File: config.mk
export PLATFORM = ihp-sg13g2
export DESIGN_NAME = decode_queue
export DESIGN_NICKNAME = d
export VERILOG_FILES = /design/src/rtl/rv32i_pkg.sv /design/src/rtl/decode_core.sv /design/src/rtl/decode_queue.sv
export SDC_FILE = /design/constraint.sdc
export NUM_CORES = 1
export LEC_CHECK = 0
export BUFFER_PORTS_ARGS = -buffer_cell sg13g2_buf_2
export CAP_MARGIN = 15
export CORE_UTILIZATION = 53
export DETAILED_ROUTE_END_ITERATION = 10
export PLACE_DENSITY = 0.78
export RECOVER_POWER = 50
export SKIP_LAST_GASP = 1
export SYNTH_ARGS = -nofsm -noshare
export SYNTH_HDL_FRONTEND = slang
export SYNTH_SLANG_ARGS = --single-unit
File: constraint.sdc
create_clock -name clk -period 1.5 [get_ports clk]
set_input_delay 0.225 -clock clk [delete_from_list [all_inputs] [get_ports clk]]
set_output_delay 0.225 -clock clk [all_outputs]
set_load 0.02 [all_outputs]
File: src/rtl/rv32i_pkg.sv
// Shared RV32I decode types: ALU operations, operand selects, the control bundle,
// its NOP default and the base opcode values.
package rv32i_pkg;

  typedef enum logic [4:0] {
    ALU_ADD, ALU_SUB, ALU_SLL, ALU_SLT, ALU_SLTU, ALU_XOR, ALU_SRL, ALU_SRA, ALU_OR, ALU_AND,
    ALU_MUL, ALU_MULH, ALU_MULHSU, ALU_MULHU, ALU_DIV, ALU_DIVU, ALU_REM, ALU_REMU
  } alu_op_t;

  typedef enum logic [1:0] {OP1_RS1, OP1_PC, OP1_ZERO} op1_sel_t;
  typedef enum logic {OP2_RS2, OP2_IMM} op2_sel_t;
  typedef enum logic [2:0] {IMM_I, IMM_S, IMM_B, IMM_U, IMM_J} imm_sel_t;

  typedef struct packed {
    alu_op_t  alu_op;
    op1_sel_t op1_sel;
    op2_sel_t op2_sel;
    imm_sel_t imm_sel;
    logic     reg_write;
    logic     mem_read;
    logic     mem_write;
    logic [2:0] funct3;
    logic     branch;
    logic     jal;
    logic     jalr;
    logic     system;
  } control_t;

  // addi x0,x0,0 with the register write suppressed
  localparam control_t CTRL_NOP = '{
    alu_op: ALU_ADD, op1_sel: OP1_RS1, op2_sel: OP2_IMM, imm_sel: IMM_I,
    reg_write: 1'b0, mem_read: 1'b0, mem_write: 1'b0, funct3: 3'b000,
    branch: 1'b0, jal: 1'b0, jalr: 1'b0, system: 1'b0
  };

  localparam logic [6:0] OPC_OP     = 7'b0110011;
  localparam logic [6:0] OPC_OPIMM  = 7'b0010011;
  localparam logic [6:0] OPC_LOAD   = 7'b0000011;
  localparam logic [6:0] OPC_STORE  = 7'b0100011;
  localparam logic [6:0] OPC_BRANCH = 7'b1100011;
  localparam logic [6:0] OPC_JAL    = 7'b1101111;
  localparam logic [6:0] OPC_JALR   = 7'b1100111;
  localparam logic [6:0] OPC_LUI    = 7'b0110111;
  localparam logic [6:0] OPC_AUIPC  = 7'b0010111;
  localparam logic [6:0] OPC_SYSTEM = 7'b1110011;
  localparam logic [6:0] OPC_FENCE  = 7'b0001111;

  function automatic alu_op_t base_alu(input logic [2:0] f3, input logic alt);
    case (f3)
      3'b000:  return alt ? ALU_SUB : ALU_ADD;
      3'b001:  return ALU_SLL;
      3'b010:  return ALU_SLT;
      3'b011:  return ALU_SLTU;
      3'b100:  return ALU_XOR;
      3'b101:  return alt ? ALU_SRA : ALU_SRL;
      3'b110:  return ALU_OR;
      default: return ALU_AND;
    endcase
  endfunction

endpackage

File: src/rtl/decode_core.sv
// Combinational RV32I decoder with illegal-encoding detection.
// Define RV32M_EN to decode the M-extension multiply/divide ops as legal.
module decode_core
  import rv32i_pkg::*;
(
  input  logic [31:0] instr,
  output control_t    ctrl,
  output logic [4:0]  rs1,
  output logic [4:0]  rs2,
  output logic [4:0]  rd,
  output logic        use_rs1,
  output logic        use_rs2,
  output logic        illegal
);

  logic [6:0] opcode;
  logic [6:0] funct7;
  logic [2:0] funct3;
  control_t   dec;
  logic       dec_rs1;
  logic       dec_rs2;
  logic       bad;

  assign opcode = instr[6:0];
  assign funct3 = instr[14:12];
  assign funct7 = instr[31:25];
  assign rs1    = instr[19:15];
  assign rs2    = instr[24:20];
  assign rd     = instr[11:7];

  always_comb begin
    dec     = CTRL_NOP;
    dec_rs1 = 1'b0;
    dec_rs2 = 1'b0;
    bad     = 1'b0;
    case (opcode)
      OPC_OP: begin
        dec_rs1 = 1'b1;
        dec_rs2 = 1'b1;
        dec.op2_sel   = OP2_RS2;
        dec.reg_write = 1'b1;
        case (funct7)
          7'b0000000: dec.alu_op = base_alu(funct3, 1'b0);
          7'b0100000: begin
            if (funct3 == 3'b000 || funct3 == 3'b101) dec.alu_op = base_alu(funct3, 1'b1);
            else bad = 1'b1;
          end
`ifdef RV32M_EN
          7'b0000001: begin
            case (funct3)
              3'b000:  dec.alu_op = ALU_MUL;
              3'b001:  dec.alu_op = ALU_MULH;
              3'b010:  dec.alu_op = ALU_MULHSU;
              3'b011:  dec.alu_op = ALU_MULHU;
              3'b100:  dec.alu_op = ALU_DIV;
              3'b101:  dec.alu_op = ALU_DIVU;
              3'b110:  dec.alu_op = ALU_REM;
              default: dec.alu_op = ALU_REMU;
            endcase
          end
`endif
          default: bad = 1'b1;
        endcase
      end
      OPC_OPIMM: begin
        dec_rs1 = 1'b1;
        dec.reg_write = 1'b1;
        dec.alu_op    = base_alu(funct3, 1'b0);
        if (funct3 == 3'b001 && funct7 != 7'b0000000) bad = 1'b1;
        if (funct3 == 3'b101) begin
          if (funct7 == 7'b0100000) dec.alu_op = ALU_SRA;
          else if (funct7 != 7'b0000000) bad = 1'b1;
        end
      end
      OPC_LOAD: begin
        dec_rs1 = 1'b1;
        dec.reg_write = 1'b1;
        dec.mem_read  = 1'b1;
        dec.funct3    = funct3;
        if (funct3 == 3'b011 || funct3 == 3'b110 || funct3 == 3'b111) bad = 1'b1;
      end
      OPC_STORE: begin
        dec_rs1 = 1'b1;
        dec_rs2 = 1'b1;
        dec.mem_write = 1'b1;
        dec.imm_sel   = IMM_S;
        dec.funct3    = funct3;
        if (funct3 >= 3'b011) bad = 1'b1;
      end
      OPC_BRANCH: begin
        dec_rs1 = 1'b1;
        dec_rs2 = 1'b1;
        dec.alu_op  = ALU_SUB;
        dec.op2_sel = OP2_RS2;
        dec.imm_sel = IMM_B;
        dec.branch  = 1'b1;
        dec.funct3  = funct3;
        if (funct3 == 3'b010 || funct3 == 3'b011) bad = 1'b1;
      end
      OPC_JAL: begin
        dec.op1_sel   = OP1_PC;
        dec.imm_sel   = IMM_J;
        dec.reg_write = 1'b1;
        dec.jal       = 1'b1;
      end
      OPC_JALR: begin
        dec_rs1 = 1'b1;
        dec.reg_write = 1'b1;
        dec.jalr      = 1'b1;
        if (funct3 != 3'b000) bad = 1'b1;
      end
      OPC_LUI: begin
        dec.op1_sel   = OP1_ZERO;
        dec.imm_sel   = IMM_U;
        dec.reg_write = 1'b1;
      end
      OPC_AUIPC: begin
        dec.op1_sel   = OP1_PC;
        dec.imm_sel   = IMM_U;
        dec.reg_write = 1'b1;
      end
      OPC_SYSTEM: dec.system = 1'b1;
      OPC_FENCE:  dec = CTRL_NOP;
      default:    bad = 1'b1;
    endcase
  end

  // Compressed-space words are rejected even if the opcode bits look familiar
  assign illegal = bad || (instr[1:0] != 2'b11);
  assign ctrl    = illegal ? CTRL_NOP : dec;
  assign use_rs1 = dec_rs1 && !illegal;
  assign use_rs2 = dec_rs2 && !illegal;

endmodule

File: src/rtl/decode_queue.sv
// Fetch-to-execute instruction queue: DEPTH-entry FIFO, registered decode of the head,
// flush, and a halt FSM that freezes issue after a SYSTEM instruction.
module decode_queue
  import rv32i_pkg::*;
#(
  parameter int DEPTH = 4,
  parameter int PC_W  = 32
) (
  input  logic                   clk,
  input  logic                   rst,
  input  logic                   flush,
  input  logic                   in_valid,
  output logic                   in_ready,
  input  logic [PC_W-1:0]        in_pc,
  input  logic [31:0]            in_instr,
  output logic                   out_valid,
  input  logic                   out_ready,
  output logic [PC_W-1:0]        out_pc,
  output control_t               out_ctrl,
  output logic [4:0]             out_rs1,
  output logic [4:0]             out_rs2,
  output logic [4:0]             out_rd,
  output logic                   out_use_rs1,
  output logic                   out_use_rs2,
  output logic                   out_illegal,
  output logic                   halted,
  output logic [$clog2(DEPTH):0] count
);

  localparam int AW = $clog2(DEPTH);

  typedef enum logic {S_RUN, S_HALT} halt_state_t;

  halt_state_t     state, state_d;
  logic [PC_W-1:0] pc_mem    [DEPTH];
  logic [31:0]     instr_mem [DEPTH];
  logic [AW-1:0]   wr_ptr, rd_ptr;
  logic            push, load;

  control_t   head_ctrl;
  logic [4:0] head_rs1, head_rs2, head_rd;
  logic       head_use_rs1, head_use_rs2, head_illegal;

  assign in_ready = (count < (AW+1)'(DEPTH)) && !flush;
  assign push     = in_valid && in_ready;
  assign load     = (count != '0) && (state == S_RUN) && (!out_valid || out_ready);
  assign halted   = (state == S_HALT);

  decode_core u_decode (
    .instr   (instr_mem[rd_ptr]),
    .ctrl    (head_ctrl),
    .rs1     (head_rs1),
    .rs2     (head_rs2),
    .rd      (head_rd),
    .use_rs1 (head_use_rs1),
    .use_rs2 (head_use_rs2),
    .illegal (head_illegal)
  );

  always_ff @(posedge clk) begin
    if (push) begin
      pc_mem[wr_ptr]    <= in_pc;
      instr_mem[wr_ptr] <= in_instr;
    end
  end

  // Power-of-two depth lets the pointers wrap by plain overflow
  always_ff @(posedge clk) begin
    if (rst || flush) begin
      wr_ptr <= '0;
      rd_ptr <= '0;
      count  <= '0;
    end else begin
      if (push) wr_ptr <= wr_ptr + AW'(1);
      if (load) rd_ptr <= rd_ptr + AW'(1);
      case ({push, load})
        2'b10:   count <= count + 1'b1;
        2'b01:   count <= count - 1'b1;
        default: count <= count;
      endcase
    end
  end

  always_ff @(posedge clk) begin
    if (rst || flush) begin
      out_valid   <= 1'b0;
      out_pc      <= '0;
      out_ctrl    <= CTRL_NOP;
      out_rs1     <= '0;
      out_rs2     <= '0;
      out_rd      <= '0;
      out_use_rs1 <= 1'b0;
      out_use_rs2 <= 1'b0;
      out_illegal <= 1'b0;
    end else if (load) begin
      out_valid   <= 1'b1;
      out_pc      <= pc_mem[rd_ptr];
      out_ctrl    <= head_ctrl;
      out_rs1     <= head_rs1;
      out_rs2     <= head_rs2;
      out_rd      <= head_rd;
      out_use_rs1 <= head_use_rs1;
      out_use_rs2 <= head_use_rs2;
      out_illegal <= head_illegal;
    end else if (out_valid && out_ready) begin
      out_valid <= 1'b0;
    end
  end

  always_ff @(posedge clk) begin
    if (rst || flush) state <= S_RUN;
    else              state <= state_d;
  end

  // Only flush or reset leaves HALT
  always_comb begin
    state_d = state;
    case (state)
      S_RUN:  if (load && head_ctrl.system) state_d = S_HALT;
      S_HALT: state_d = S_HALT;
    endcase
  end

endmodule

# Word-level counts from Yosys, hierarchy flattened
# Memories as Yosys holds them, arrays and structs flattened. A register that Yosys moved wholly into a read port is not among the register bits.
# Index checks and enable logic that the tools add are counted.
# word_totals
reg_bits	48
ramBits	256
in_bits	69
out_inout_bits	77
elab_cells	129
memories	2
# memory_table
name	depth	width	rd	rd_ports_with_merged_regs	write_ports	line_no	source
instr_mem	4	32	1	1	1	decode_queue.sv:36	logic [31:0] instr_mem [DEPTH];
pc_mem	4	32	1	1	1	decode_queue.sv:35	logic [PC_W-1:0] pc_mem [DEPTH];
# op_classes
n_addsub	4
magnitude_cmp	2
n_eq_ne	22
mux	41
bitwise	1
reduce_logical	34
# op_table
op	n
$pmux W4 S7	2
$eq A7 B6 Y1 const B	4
$eq A7 B7 Y1 const B	4
$mux W1	24
$mux W21	1
$pmux W5 S3	1
$eq A7 B5 Y1 const B	2
$eq A3 B3 Y1 const B	4
$pmux W3 S4	1
$mux W5	2
$pmux W5 S2	1
$logic_and A1 B1 Y1	9
$eq A7 B2 Y1 const B	1
$eq A7 B4 Y1 const B	1
$logic_not A7 Y1	1
$logic_or A1 B1 Y1	7
$pmux W1 S7	1
$reduce_bool A7 Y1	1
$reduce_or A7 Y1	1
$eq A3 B2 Y1 const B	2
$pmux W3 S2	1
$reduce_bool A3 Y1	2
$reduce_or A2 Y1	3
$reduce_or A3 Y1	2
20 further kinds	26

# Longest topological paths before layout
# Gate-level depths: netlist of run 1.
# logic_depth
ltp_word	12
mapped_depth	10
mapped_depth_nobuf	7

# Hierarchy
# A second synthesis of run 1 with hierarchy kept.
# hier_totals
cells_unflattened	1128
area_unflattened_um2	28576.7
# by_module_without_submodules
mod	instances	cells_each	area_per_inst_um2	seq_area_each_um2
decode_queue	1	993	27212.4	16558.2
decode_core	1	135	1364.4	0.0

# Least setup slack after synthesis of run 1
# OpenSTA, ideal clock, no wires.
# synth_timing
path_type	flip-flop to flip-flop
start	register with a tool-made name
end	register out_ctrl[18] (netlist name)
setup_ps	140
t_arrival_ps	1426
required_ps	1360
setup_slack_ps	-67
path_stages_with_launch	10
path_buffers	2
period_less_slack_ps	1567
cell_sequence	dfrbpq_1 > buf_16 > mux4_1 > buf_2 > xor2_1 > o21ai_1 > a21oi_2 > nor4_2 > a21oi_2 > nor4_1
# synth_lines
element	line_no	source
end signal: assignment	decode_queue.sv:98	out_ctrl <= head_ctrl;
end: declaration	decode_queue.sv:19	output control_t out_ctrl,

==> flow_summary.json, run 1 <==
{
  "synth.lib_cells_used.distinct": 37,
  "multi_input_area_um2": 9905,
  "metal2_usage": 0.2356,
  "synthTopCellsByArea": "sg13g2_dfrbpq_1, sg13g2_mux2_1, sg13g2_mux4_1",
  "grt.overflow.total": 0,
  "per_cell_via_count_in_the_routed_design": 5.610,
  "pwr_density_cell_nw_per_um2": 670.0,
  "count_of_inserted_tapcells": 0,
  "grt_start_max_net_pins": 9,
  "worstSetupEndpointType": "flip-flop",
  "wire_length_of_the_first_global_routing_pass_um": 75340,
  "timing.final.setup_violations": 19,
  "synth_top_area_share": 0.6091,
  "h_tree_levels": 3,
  "synth_warnings": 1,
  "number_of_global_route_vias_before_repair": 10575,
  "netlist_instances": 1074,
  "grt-busiest-layer": "Metal2",
  "final_layout_size_suffix_gt1_frac": 0.1305,
  "antenna-diode-count": 0,
  "arrival_ns": 1.83,
  "run_status": "finished with violations",
  "timing.critical_path.max_delay_family": "compound AO/OA/AOI/OAI gates",
  "hold_removal_path_class": "in2reg",
  "io-pin-count": 146,
  "timing.hold.worst_path_depth": 2,
  "regArea_um2": 16460,
  "finalCriticalPeriod_ns": 1.650,
  "cts.root.buffer_cell": "sg13g2_buf_8",
  "detailed_placement_hpwl_um": 37120,
  "postSynthRegisterBits": 336,
  "cts_buffer_depth": 3,
  "synth.cell_area_um2": 27020,
  "clock_latency_ns": 0.32,
  "cts_inserted_buffers": 51,
  "setup.worst_path.start_class": "flip-flop",
  "postLayoutSetupSlackWorst_ns": -0.1505,
  "timing.final.max_slew_violations": 0,
  "period_utilization": 1.100,
  "detailedRoute.firstIterationViolations": 466,
  "crit_path_max_fanout": 8,
  "fin_area_um2": 34440,
  "commonest_non_fill_non_tap_cell_in_the_layout": "sg13g2_tiehi",
  "mean_instance_size_in_the_synthesized_netlist_um2": 25.16,
  "worst_ep_required_time_ns": 1.68,
  "fmaxAchievable_mhz": 605.9,
  "cell_with_the_largest_stage_delay_on_the_worst_path": "sg13g2_mux4_1",
  "mostFrequentLayoutCells": "sg13g2_tiehi, sg13g2_dfrbpq_1, sg13g2_mux2_1",
  "routedWlPerCell_um": 28.29,
  "leakagePower_nw": 1224,
  "placementRows": 59,
  "firstDrtPassIters": 4,
  "die_w_um": 260.8,
  "ir_worst_vdd_v": 0.01187,
  "holdBufCountCts": 0,
  "critical_path_class": "reg2reg",
  "hold_start": "in_pc[5]",
  "die_area_um2": 68020,
  "final_hold_viol_count": 0,
  "cap_violations": 0,
  "failed_checks": "setup timing",
  "route.detailed.drc": 0,
  "number_of_antenna_violations_at_the_first_check_in_global_routing": 0,
  "metal3_usage": 0.1455,
  "pins_over_their_fanout_limit": 0,
  "tritoncts": "done",
  "finalWirelength_um": 49230,
  "placed_area_um2": 32010,
  "grt_util_all_layers": 0.09320,
  "worst_path_largest_cell_delay_ns": 0.27,
  "finalNetCount": 1805,
  "drtAntennaViolNets": 0,
  "r2r_slack_ns": -0.15,
  "hold_path_end": "pc_mem[1][5]",
  "worstReg2RegEnd": "out_ctrl[9]",
  "placeableCoreArea_um2": 50210,
  "worstPathBufferInverterCount": 2,
  "num-fill-cells": 2210,
  "max-slew-margin-rel": 0.8713,
  "clock_sinks": 336,
  "port-buffer-count": 144,
  "worstRegToRegCells": 9,
  "synthDominantAreaCellType": "sg13g2_dfrbpq_1",
  "via_count": 9762,
  "finalClockSkew_ns": 0.009716,
  "finalWeightedCongestion": 0.5085,
  "cp_cell_sequence": "buf_8, mux4_1, xor2_1, o21ai_1, a21oi_2, nor4_2, a21oi_2, buf_8, nor3_2",
  "seq_area_frac_synth": 0.6091,
  "unrepaired_setup_endpoints_after_global_routing": "yes",
  "synthToLayoutAreaGrowth_pct": 27.45,
  "tightestPinTransition_ns": 0.3227,
  "grt_util_metal4": 0.001078,
  "clkSlewWorstSetupHoldPaths_ns": 0.03,
  "final_core_utilization": 0.6860,
  "initial_core_utilization": 0.5383,
  "die_y_um": 260.8
}
## layer usage
metal / share of wire / wire length [um]
Metal5: 0 / 0
Metal4: 0.016 / 793
Metal3: 0.42 / 20920
Metal2: 0.56 / 27520
## final cells by class
class / instances / share of cell area
Inverter: 9 / 0.001422
Timing Repair Buffer: 354 / 0.09266
Tie cell: 337 / 0.07101
Clock buffer: 57 / 0.06938
Multi-Input combinational cell: 647 / 0.2876
Sequential cell: 336 / 0.4780
## power breakdown
part / internal (mW) / total, mW / switching (mW)
clock network: 5.06 / 7.67 / 2.61
registers: 13.2 / 13.5 / 0.288
logic: 1.05 / 1.94 / 0.894
## sequential cells by signal, indices dropped and copies added, names as in the netlist, named ones only
signal       flops
count            3
halted           1
instr_mem      128
out_ctrl        19
out_illegal      1
out_pc          32
out_rd           5
out_rs1          5
out_rs2          5
out_use_rs1      1
out_use_rs2      1
out_valid        1
pc_mem         128
rd_ptr           2
wr_ptr           2
## cell families after synthesis
family | Yosys count | share of synthesized area
muxes | 314 | 0.2529
and+or+nand+nor | 232 | 0.07198
buffers and inverters | 89 | 0.02880
DFF | 336 | 0.6091
other | 2 | 0.0005371
AOI/OAI and AO/OA | 94 | 0.03290
xor gates and xnor gates | 7 | 0.003760
## worst register-to-register path, delay by kind of cell (launching register included)
kind | cells | stage delay [ns]
buffers and inverters | 2 | 0.20
multiplexers | 1 | 0.27
AO/OA/AOI/OAI | 3 | 0.38
flip-flops | 1 | 0.22
XOR/XNOR | 1 | 0.13
AND/OR/NAND/NOR | 2 | 0.31
## per-stage QoR
| stage | cells | hold WS, ns | setup slack (ns) | TNS, ns | power [mW] |
|---|---|---|---|---|---|
| floorplan | 1409 | 0.2987 | -0.01689 | -0.03222 | 14.72 |
| global placement | 1660 | 0.2775 | -0.08871 | -0.6147 | 15.33 |
| detailed placement | 1660 | 0.2883 | -0.1484 | -1.645 | 15.39 |
| CTS | 1731 | 0.08939 | -0.1050 | -1.159 | 23.08 |
| global route | 1740 | 0.07756 | -0.2198 | -16.74 | 23.68 |
| finish | 1740 | 0.1248 | -0.1505 | -1.800 | 23.08 |
## what timing repair did
item,in CTS,in global routing
setup endpoints to repair,17,30
pin swaps,14,10
setup buffers,14,11
gates resized for setup,13,21
## worst max-delay path by stage
stage,cells after the start,start,to
2_1_floorplan,9,flip-flop,out_ctrl[18]
3_3_place_gp,8,flip-flop,out_ctrl[4]
3_5_place_dp,8,flip-flop,out_ctrl[18]
4_1_cts,9,flip-flop,out_ctrl[13]
5_1_grt,9,flip-flop,out_ctrl[17]
6_report,9,flip-flop,out_ctrl[9]
## cell usage after synthesis
| master | n |
|---|---|
| sg13g2_inv_1 | 9 |
| sg13g2_and2_1 | 6 |
| sg13g2_dfrbpq_1 | 336 |
| sg13g2_o21ai_1 | 19 |
| sg13g2_or3_1 | 1 |
| sg13g2_xnor2_1 | 4 |
| sg13g2_nand2b_1 | 5 |
| sg13g2_tiehi | 1 |
| sg13g2_nor2_1 | 28 |
| sg13g2_a21oi_2 | 2 |
| sg13g2_a221oi_1 | 3 |
| sg13g2_or2_1 | 6 |
| sg13g2_or4_1 | 3 |
| sg13g2_nand2_1 | 119 |
| sg13g2_mux2_1 | 257 |
| sg13g2_nand4_1 | 10 |
| sg13g2_buf_16 | 2 |
| sg13g2_nor2b_2 | 2 |
| sg13g2_a22oi_1 | 1 |
| sg13g2_buf_8 | 3 |
| sg13g2_nor4_1 | 11 |
| sg13g2_a21oi_1 | 67 |
| sg13g2_nor4_2 | 1 |
| sg13g2_nand3b_1 | 5 |
| sg13g2_tielo | 1 |
| sg13g2_mux4_1 | 57 |
| sg13g2_buf_1 | 65 |
| sg13g2_nand3_1 | 11 |
| sg13g2_nor2b_1 | 6 |
| sg13g2_buf_4 | 1 |
| sg13g2_nand2b_2 | 1 |
| sg13g2_buf_2 | 9 |
| sg13g2_xor2_1 | 3 |
| sg13g2_nor3_1 | 15 |
| sg13g2_and3_1 | 1 |
| sg13g2_nor2_2 | 1 |
| sg13g2_a21o_1 | 2 |
(Power assumes the default switching activity.)
==> inputs of run 2 (changes only) <==
--- a/config.mk
+++ b/config.mk
@@ -10,7 +10,6 @@
 export CORE_UTILIZATION = 53
 export DETAILED_ROUTE_END_ITERATION = 10
 export PLACE_DENSITY = 0.78
-export RECOVER_POWER = 50
 export SKIP_LAST_GASP = 1
 export SYNTH_ARGS = -nofsm -noshare
 export SYNTH_HDL_FRONTEND = slang
==> run 2 against run 1 <==
  * The run still ends with setup timing unresolved
  * Clock power about the same
  * Combinational power barely moved
  * Largest cell class unchanged
  * Highest routed layer is now Metal5
  * Power up 0.11%
  * Clock-buffer cell count is the same
  * Worst setup slack better by 0.0011 ns
  * Critical path type unchanged
  * Fmax about the same
  * Cell area increased by 0.94%
==> flow_summary.json, run 2 (synthesis results as in run 1) <==
{
  "timing.final.max_slew_violations": 0,
  "clockPowerShare": 0.332,
  "final_layout_size_suffix_gt1_frac": 0.1816,
  "largest_registers": "instr_mem: 128 flops, pc_mem: 128 flops, out_pc: 32 flops",
  "finalCriticalPeriod_ns": 1.649,
  "number_of_global_route_vias_before_repair": 10575,
  "number_of_antenna_violations_at_the_first_check_in_global_routing": 0,
  "tritoncts": "done",
  "io-pin-count": 146,
  "clock_sinks": 336,
  "postLayoutSetupSlackWorst_ns": -0.1493,
  "finalClockSkew_ns": 0.01003,
  "hold_removal_path_class": "in2reg",
  "fmaxAchievable_mhz": 606.3,
  "switchingPower_mw": 3.792,
  "final.setup.tns_ns": -1.819,
  "failed_checks": "setup timing",
  "pins_over_their_fanout_limit": 0,
  "finalWirelength_um": 49390,
  "h_tree_levels": 3,
  "placementRows": 59,
  "timing.final.setup_violations": 19,
  "pre_cts_slack_ns": -0.1484,
  "period_utilization": 1.100,
  "ir_worst_vdd_v": 0.01188,
  "tightestPinTransition_ns": 0.2994,
  "antenna-diode-count": 0,
  "crit_path_max_fanout": 8,
  "firstDrtPassIters": 4,
  "finalWeightedCongestion": 0.5085,
  "p_int_mw": 19.31,
  "placeableCoreArea_um2": 50210,
  "total_power_mw": 23.10,
  "grt_util_all_layers": 0.09320,
  "clock_latency_ns": 0.32,
  "commonest_non_fill_non_tap_cell_in_the_layout": "sg13g2_tiehi",
  "count_of_inserted_tapcells": 0,
  "worstSetupEndpointType": "flip-flop",
  "cts_inserted_buffers": 51,
  "wire_length_of_the_first_global_routing_pass_um": 75340,
  "setup.worst_path.start_class": "flip-flop",
  "synthToLayoutAreaGrowth_pct": 28.66,
  "via_count": 9756,
  "initial_core_utilization": 0.5383,
  "die_w_um": 260.8,
  "grt_start_max_net_pins": 9,
  "detailed_placement_hpwl_um": 37120,
  "hold_start": "in_instr[8]",
  "die_y_um": 260.8,
  "combPwrFrac": 0.085,
  "route.detailed.drc": 0,
  "arrival_ns": 1.83,
  "routedWlPerCell_um": 28.38,
  "per_cell_via_count_in_the_routed_design": 5.607,
  "clkSlewWorstSetupHoldPaths_ns": 0.03,
  "pwr-share-seq": 0.583,
  "worst_ep_required_time_ns": 1.68,
  "mostFrequentLayoutCells": "sg13g2_tiehi, sg13g2_dfrbpq_1, sg13g2_mux2_1",
  "switching_share": 0.1642,
  "fin_worst_hold_slack_ns": 0.1242,
  "dp.cells": 1660,
  "finalNetCount": 1805,
  "cts_buffer_depth": 3,
  "final_core_utilization": 0.6925,
  "final_hold_viol_count": 0,
  "fin_area_um2": 34770,
  "pwr_density_cell_nw_per_um2": 664.5,
  "drtAntennaViolNets": 0,
  "run_status": "finished with violations",
  "cap_violations": 0,
  "max-slew-margin-rel": 0.8806,
  "critical_path_class": "reg2reg",
  "port-buffer-count": 144,
  "unrepaired_setup_endpoints_after_global_routing": "yes",
  "placed_area_um2": 32010,
  "post_layout_nonfiller_instances": 1740,
  "detailedRoute.firstIterationViolations": 458,
  "grt.overflow.total": 0,
  "r2r_slack_ns": -0.15,
  "leakagePower_nw": 1216,
  "die_area_um2": 68020,
  "cts.root.buffer_cell": "sg13g2_buf_8"
}
-- run 2: layer usage --
layer | wire (um) | up-vias | GRT usage
Metal5 | 7 | - | 0
Metal3 | 20910 | 133 | 0.1455
Metal4 | 857 | 2 | 0.001078
Metal2 | 27620 | 4443 | 0.2356
Metal1 | - | 5178 | -
-- run 2: cell type report --
type / count / area, um2
inverters: 9 / 48.99
clock buffers: 57 / 2390
tie cells: 337 / 2446
multi-input cells: 647 / 9907
flip-flops and latches: 336 / 16460
repair buffers: 354 / 3514
fillers: 2176 / 15440
-- run 2: path summary, 6_finish.rpt --
kind,endpoint,cells past startpoint
setup / recovery,out_ctrl[9],9
hold / removal,instr_mem[2][8],2
setup reg to reg,out_ctrl[9],9
hold reg to reg,out_pc[21],2
-- run 2: timing repair --
action,CTS,global route
setup endpoints to repair,17,30
hold buffers,0,0
resized for setup,13,21
pin swaps,14,10
setup buffers,14,11
-- run 2: power by group through the flow --
stage / logic, mW / registers, mW / clock network, mW
2_1_floorplan: 1.25 / 13.5 / 0
3_3_place_gp: 1.79 / 13.5 / 0
3_5_place_dp: 1.83 / 13.6 / 0
4_1_cts: 1.89 / 13.5 / 7.72
5_1_grt: 2.14 / 13.5 / 8.05
6_report: 1.97 / 13.5 / 7.67
-- run 2: worst max-delay path: stages, from the launching register on --
cell	delay, ns
sg13g2_dfrbpq_2	0.22
sg13g2_buf_8	0.10
sg13g2_mux4_1	0.27
sg13g2_xor2_1	0.13
sg13g2_o21ai_1	0.15
sg13g2_a21oi_2	0.13
sg13g2_nor4_2	0.20
sg13g2_a21oi_2	0.10
sg13g2_buf_8	0.10
sg13g2_nor3_2	0.11
==> inputs of run 3 (changes only) <==
--- a/config.mk
+++ b/config.mk
@@ -5,11 +5,13 @@
 export SDC_FILE = /design/constraint.sdc
 export NUM_CORES = 1
 export LEC_CHECK = 0
+export ABC_CLOCK_PERIOD_IN_PS = 1500
 export BUFFER_PORTS_ARGS = -buffer_cell sg13g2_buf_2
 export CAP_MARGIN = 15
 export CORE_UTILIZATION = 53
 export DETAILED_ROUTE_END_ITERATION = 10
-export PLACE_DENSITY = 0.78
+export PLACE_DENSITY_LB_ADDON = 0.1
+export RECOVER_POWER = 50
 export SKIP_LAST_GASP = 1
 export SYNTH_ARGS = -nofsm -noshare
 export SYNTH_HDL_FRONTEND = slang
==> run 3 against run 2 <==
  * Largest cell class unchanged
  * The flow still finishes with violations (setup timing)
  * Non-clock buffer count up 6
  * Critical endpoint is now out_ctrl[4]
  * Core utilization down 0.58 points
  * Power down 0.30%
  * Sequential share of layout area up 0.42 points
  * Largest power group unchanged
  * Worst setup slack better by 0.0076 ns
==> flow_summary.json, run 3 (synthesis results as in run 1) <==
{
  "final.setup.tns_ns": -1.455,
  "clock_sinks": 336,
  "hold_start": "in_pc[2]",
  "fmaxAchievable_mhz": 609.1,
  "cap_violations": 0,
  "per_cell_via_count_in_the_routed_design": 5.474,
  "cell_with_the_largest_stage_delay_on_the_worst_path": "sg13g2_mux4_1",
  "max-slew-margin-rel": 0.8871,
  "routedWlPerCell_um": 26.93,
  "commonest_non_fill_non_tap_cell_in_the_layout": "sg13g2_tiehi",
  "timing.final.setup_violations": 21,
  "die_area_um2": 68020,
  "final_hold_viol_count": 0,
  "wire_length_of_the_first_global_routing_pass_um": 73590,
  "tightestPinTransition_ns": 0.2830,
  "cts_buffer_depth": 3,
  "regArea_um2": 16470,
  "worstReg2RegEnd": "out_ctrl[4]",
  "post_layout_nonfiller_instances": 1746,
  "hold_path_end": "pc_mem[2][2]",
  "holdBufCountCts": 0,
  "synthToLayoutAreaGrowth_pct": 27.57,
  "crit_path_max_fanout": 8,
  "period_utilization": 1.095,
  "fin_worst_hold_slack_ns": 0.1185,
  "die_y_um": 260.8,
  "detailedRoute.firstIterationViolations": 377,
  "finalClockSkew_ns": 0.006861,
  "route.detailed.drc": 0,
  "placeableCoreArea_um2": 50210,
  "port-buffer-count": 144,
  "via_count": 9557,
  "finalWirelength_um": 47020,
  "cts_inserted_buffers": 51,
  "clkSlewWorstSetupHoldPaths_ns": 0.03,
  "largest_registers": "instr_mem: 128 flops, pc_mem: 128 flops, out_pc: 32 flops",
  "die_w_um": 260.8,
  "number_of_global_route_vias_before_repair": 10730,
  "finalNetCount": 1811,
  "number_of_antenna_violations_at_the_first_check_in_global_routing": 0,
  "final_layout_size_suffix_gt1_frac": 0.1334,
  "multi_input_area_um2": 9941,
  "timing.hold.worst_path_depth": 2,
  "hold_removal_path_class": "in2reg",
  "cts.root.buffer_cell": "sg13g2_buf_8",
  "io-pin-count": 146,
  "worstSetupEndpointType": "flip-flop",
  "initial_core_utilization": 0.5383,
  "leakagePower_nw": 1221,
  "r2r_slack_ns": -0.14,
  "drtAntennaViolNets": 0,
  "grt_start_max_net_pins": 9,
  "clock_latency_ns": 0.32,
  "antenna-diode-count": 0,
  "grt_util_all_layers": 0.09059,
  "unrepaired_setup_endpoints_after_global_routing": "yes",
  "detailed_placement_hpwl_um": 35920,
  "mostFrequentLayoutCells": "sg13g2_tiehi, sg13g2_dfrbpq_1, sg13g2_mux2_1",
  "dp.cells": 1663,
  "worst_ep_required_time_ns": 1.70,
  "pwr_density_cell_nw_per_um2": 668.1,
  "ir_worst_vdd_v": 0.01030,
  "count_of_inserted_tapcells": 0,
  "finalCriticalPeriod_ns": 1.642,
  "num-fill-cells": 2221,
  "postLayoutSetupSlackWorst_ns": -0.1418,
  "tritoncts": "done",
  "setup.worst_path.start_class": "flip-flop",
  "failed_checks": "setup timing",
  "h_tree_levels": 3,
  "timing.final.max_slew_violations": 0,
  "firstDrtPassIters": 4,
  "pins_over_their_fanout_limit": 0,
  "finalWeightedCongestion": 0.5030,
  "worstRegToRegCells": 9,
  "cp_cell_sequence": "buf_16, mux4_1, nor2b_2, mux2_1, o21ai_1, nor2b_2, nand4_1, buf_2, o21ai_1",
  "grt.overflow.total": 0,
  "placementRows": 59,
  "arrival_ns": 1.84,
  "run_status": "finished with violations",
  "worst_path_largest_cell_delay_ns": 0.26,
  "critical_path_class": "reg2reg"
}
==> run 3: worst max path at each step <==
| stage | start | endpoint | slack [ns] | depth (start not counted) |
|---|---|---|---|---|
| floorplan | flip-flop | out_ctrl[18] | -0.02 | 9 |
| CTS | flip-flop | out_ctrl[6] | -0.12 | 9 |
| detailed placement | instr_mem[1][31] | out_ctrl[6] | -0.17 | 10 |
| finish | flip-flop | out_ctrl[4] | -0.14 | 9 |
| global placement | instr_mem[1][31] | out_ctrl[6] | -0.12 | 10 |
| global route | flip-flop | out_ctrl[6] | -0.23 | 9 |
==> run 3: report_power, final <==
group / switching (mW) / total, mW / internal (mW)
Sequential: 0.272 / 13.4 / 13.2
Combinational: 0.875 / 1.92 / 1.05
Clock: 2.60 / 7.66 / 5.06
==> run 3: repair_timing <==
| action | CTS | global route |
|---|---|---|
| pin swaps | 10 | 27 |
| setup buffers | 17 | 10 |
| endpoints found under the setup margin | 45 | 74 |
| resized for setup | 16 | 27 |
==> run 3: layout make-up <==
class,instances,share of cell area
timing repair buffer,360,0.09226
inverter,9,0.001474
tie,337,0.07094
sequential,336,0.4777
clock buffer,57,0.06931
multi-input combinational,647,0.2884
==> run 3: per-stage QoR <==
stage            util  instance area, um2  total power, mW  setup WS, ns
2_1_floorplan       -               29460            14.72      -0.01689
3_3_place_gp   0.6351               31880            15.34       -0.1221
3_5_place_dp   0.6351               31880            15.38       -0.1689
4_1_cts        0.6871               34500            23.07       -0.1218
5_1_grt        0.6867               34480            23.68       -0.2252
6_report       0.6867               34480            23.03       -0.1418
==> run 3: worst max-delay path, delay by kind of cell, from the launching register on <==
kind | cells | cell delay, ns
buf+inv | 2 | 0.21
simple gates | 3 | 0.47
mux | 2 | 0.43
compound gates | 2 | 0.19
flops | 1 | 0.20
==> run 3: per-layer routing <==
metal	track usage	routed length [um]
Metal3	0.1508	21430
Metal2	0.2178	25010
Metal5	0	0
Metal4	0.0002537	582
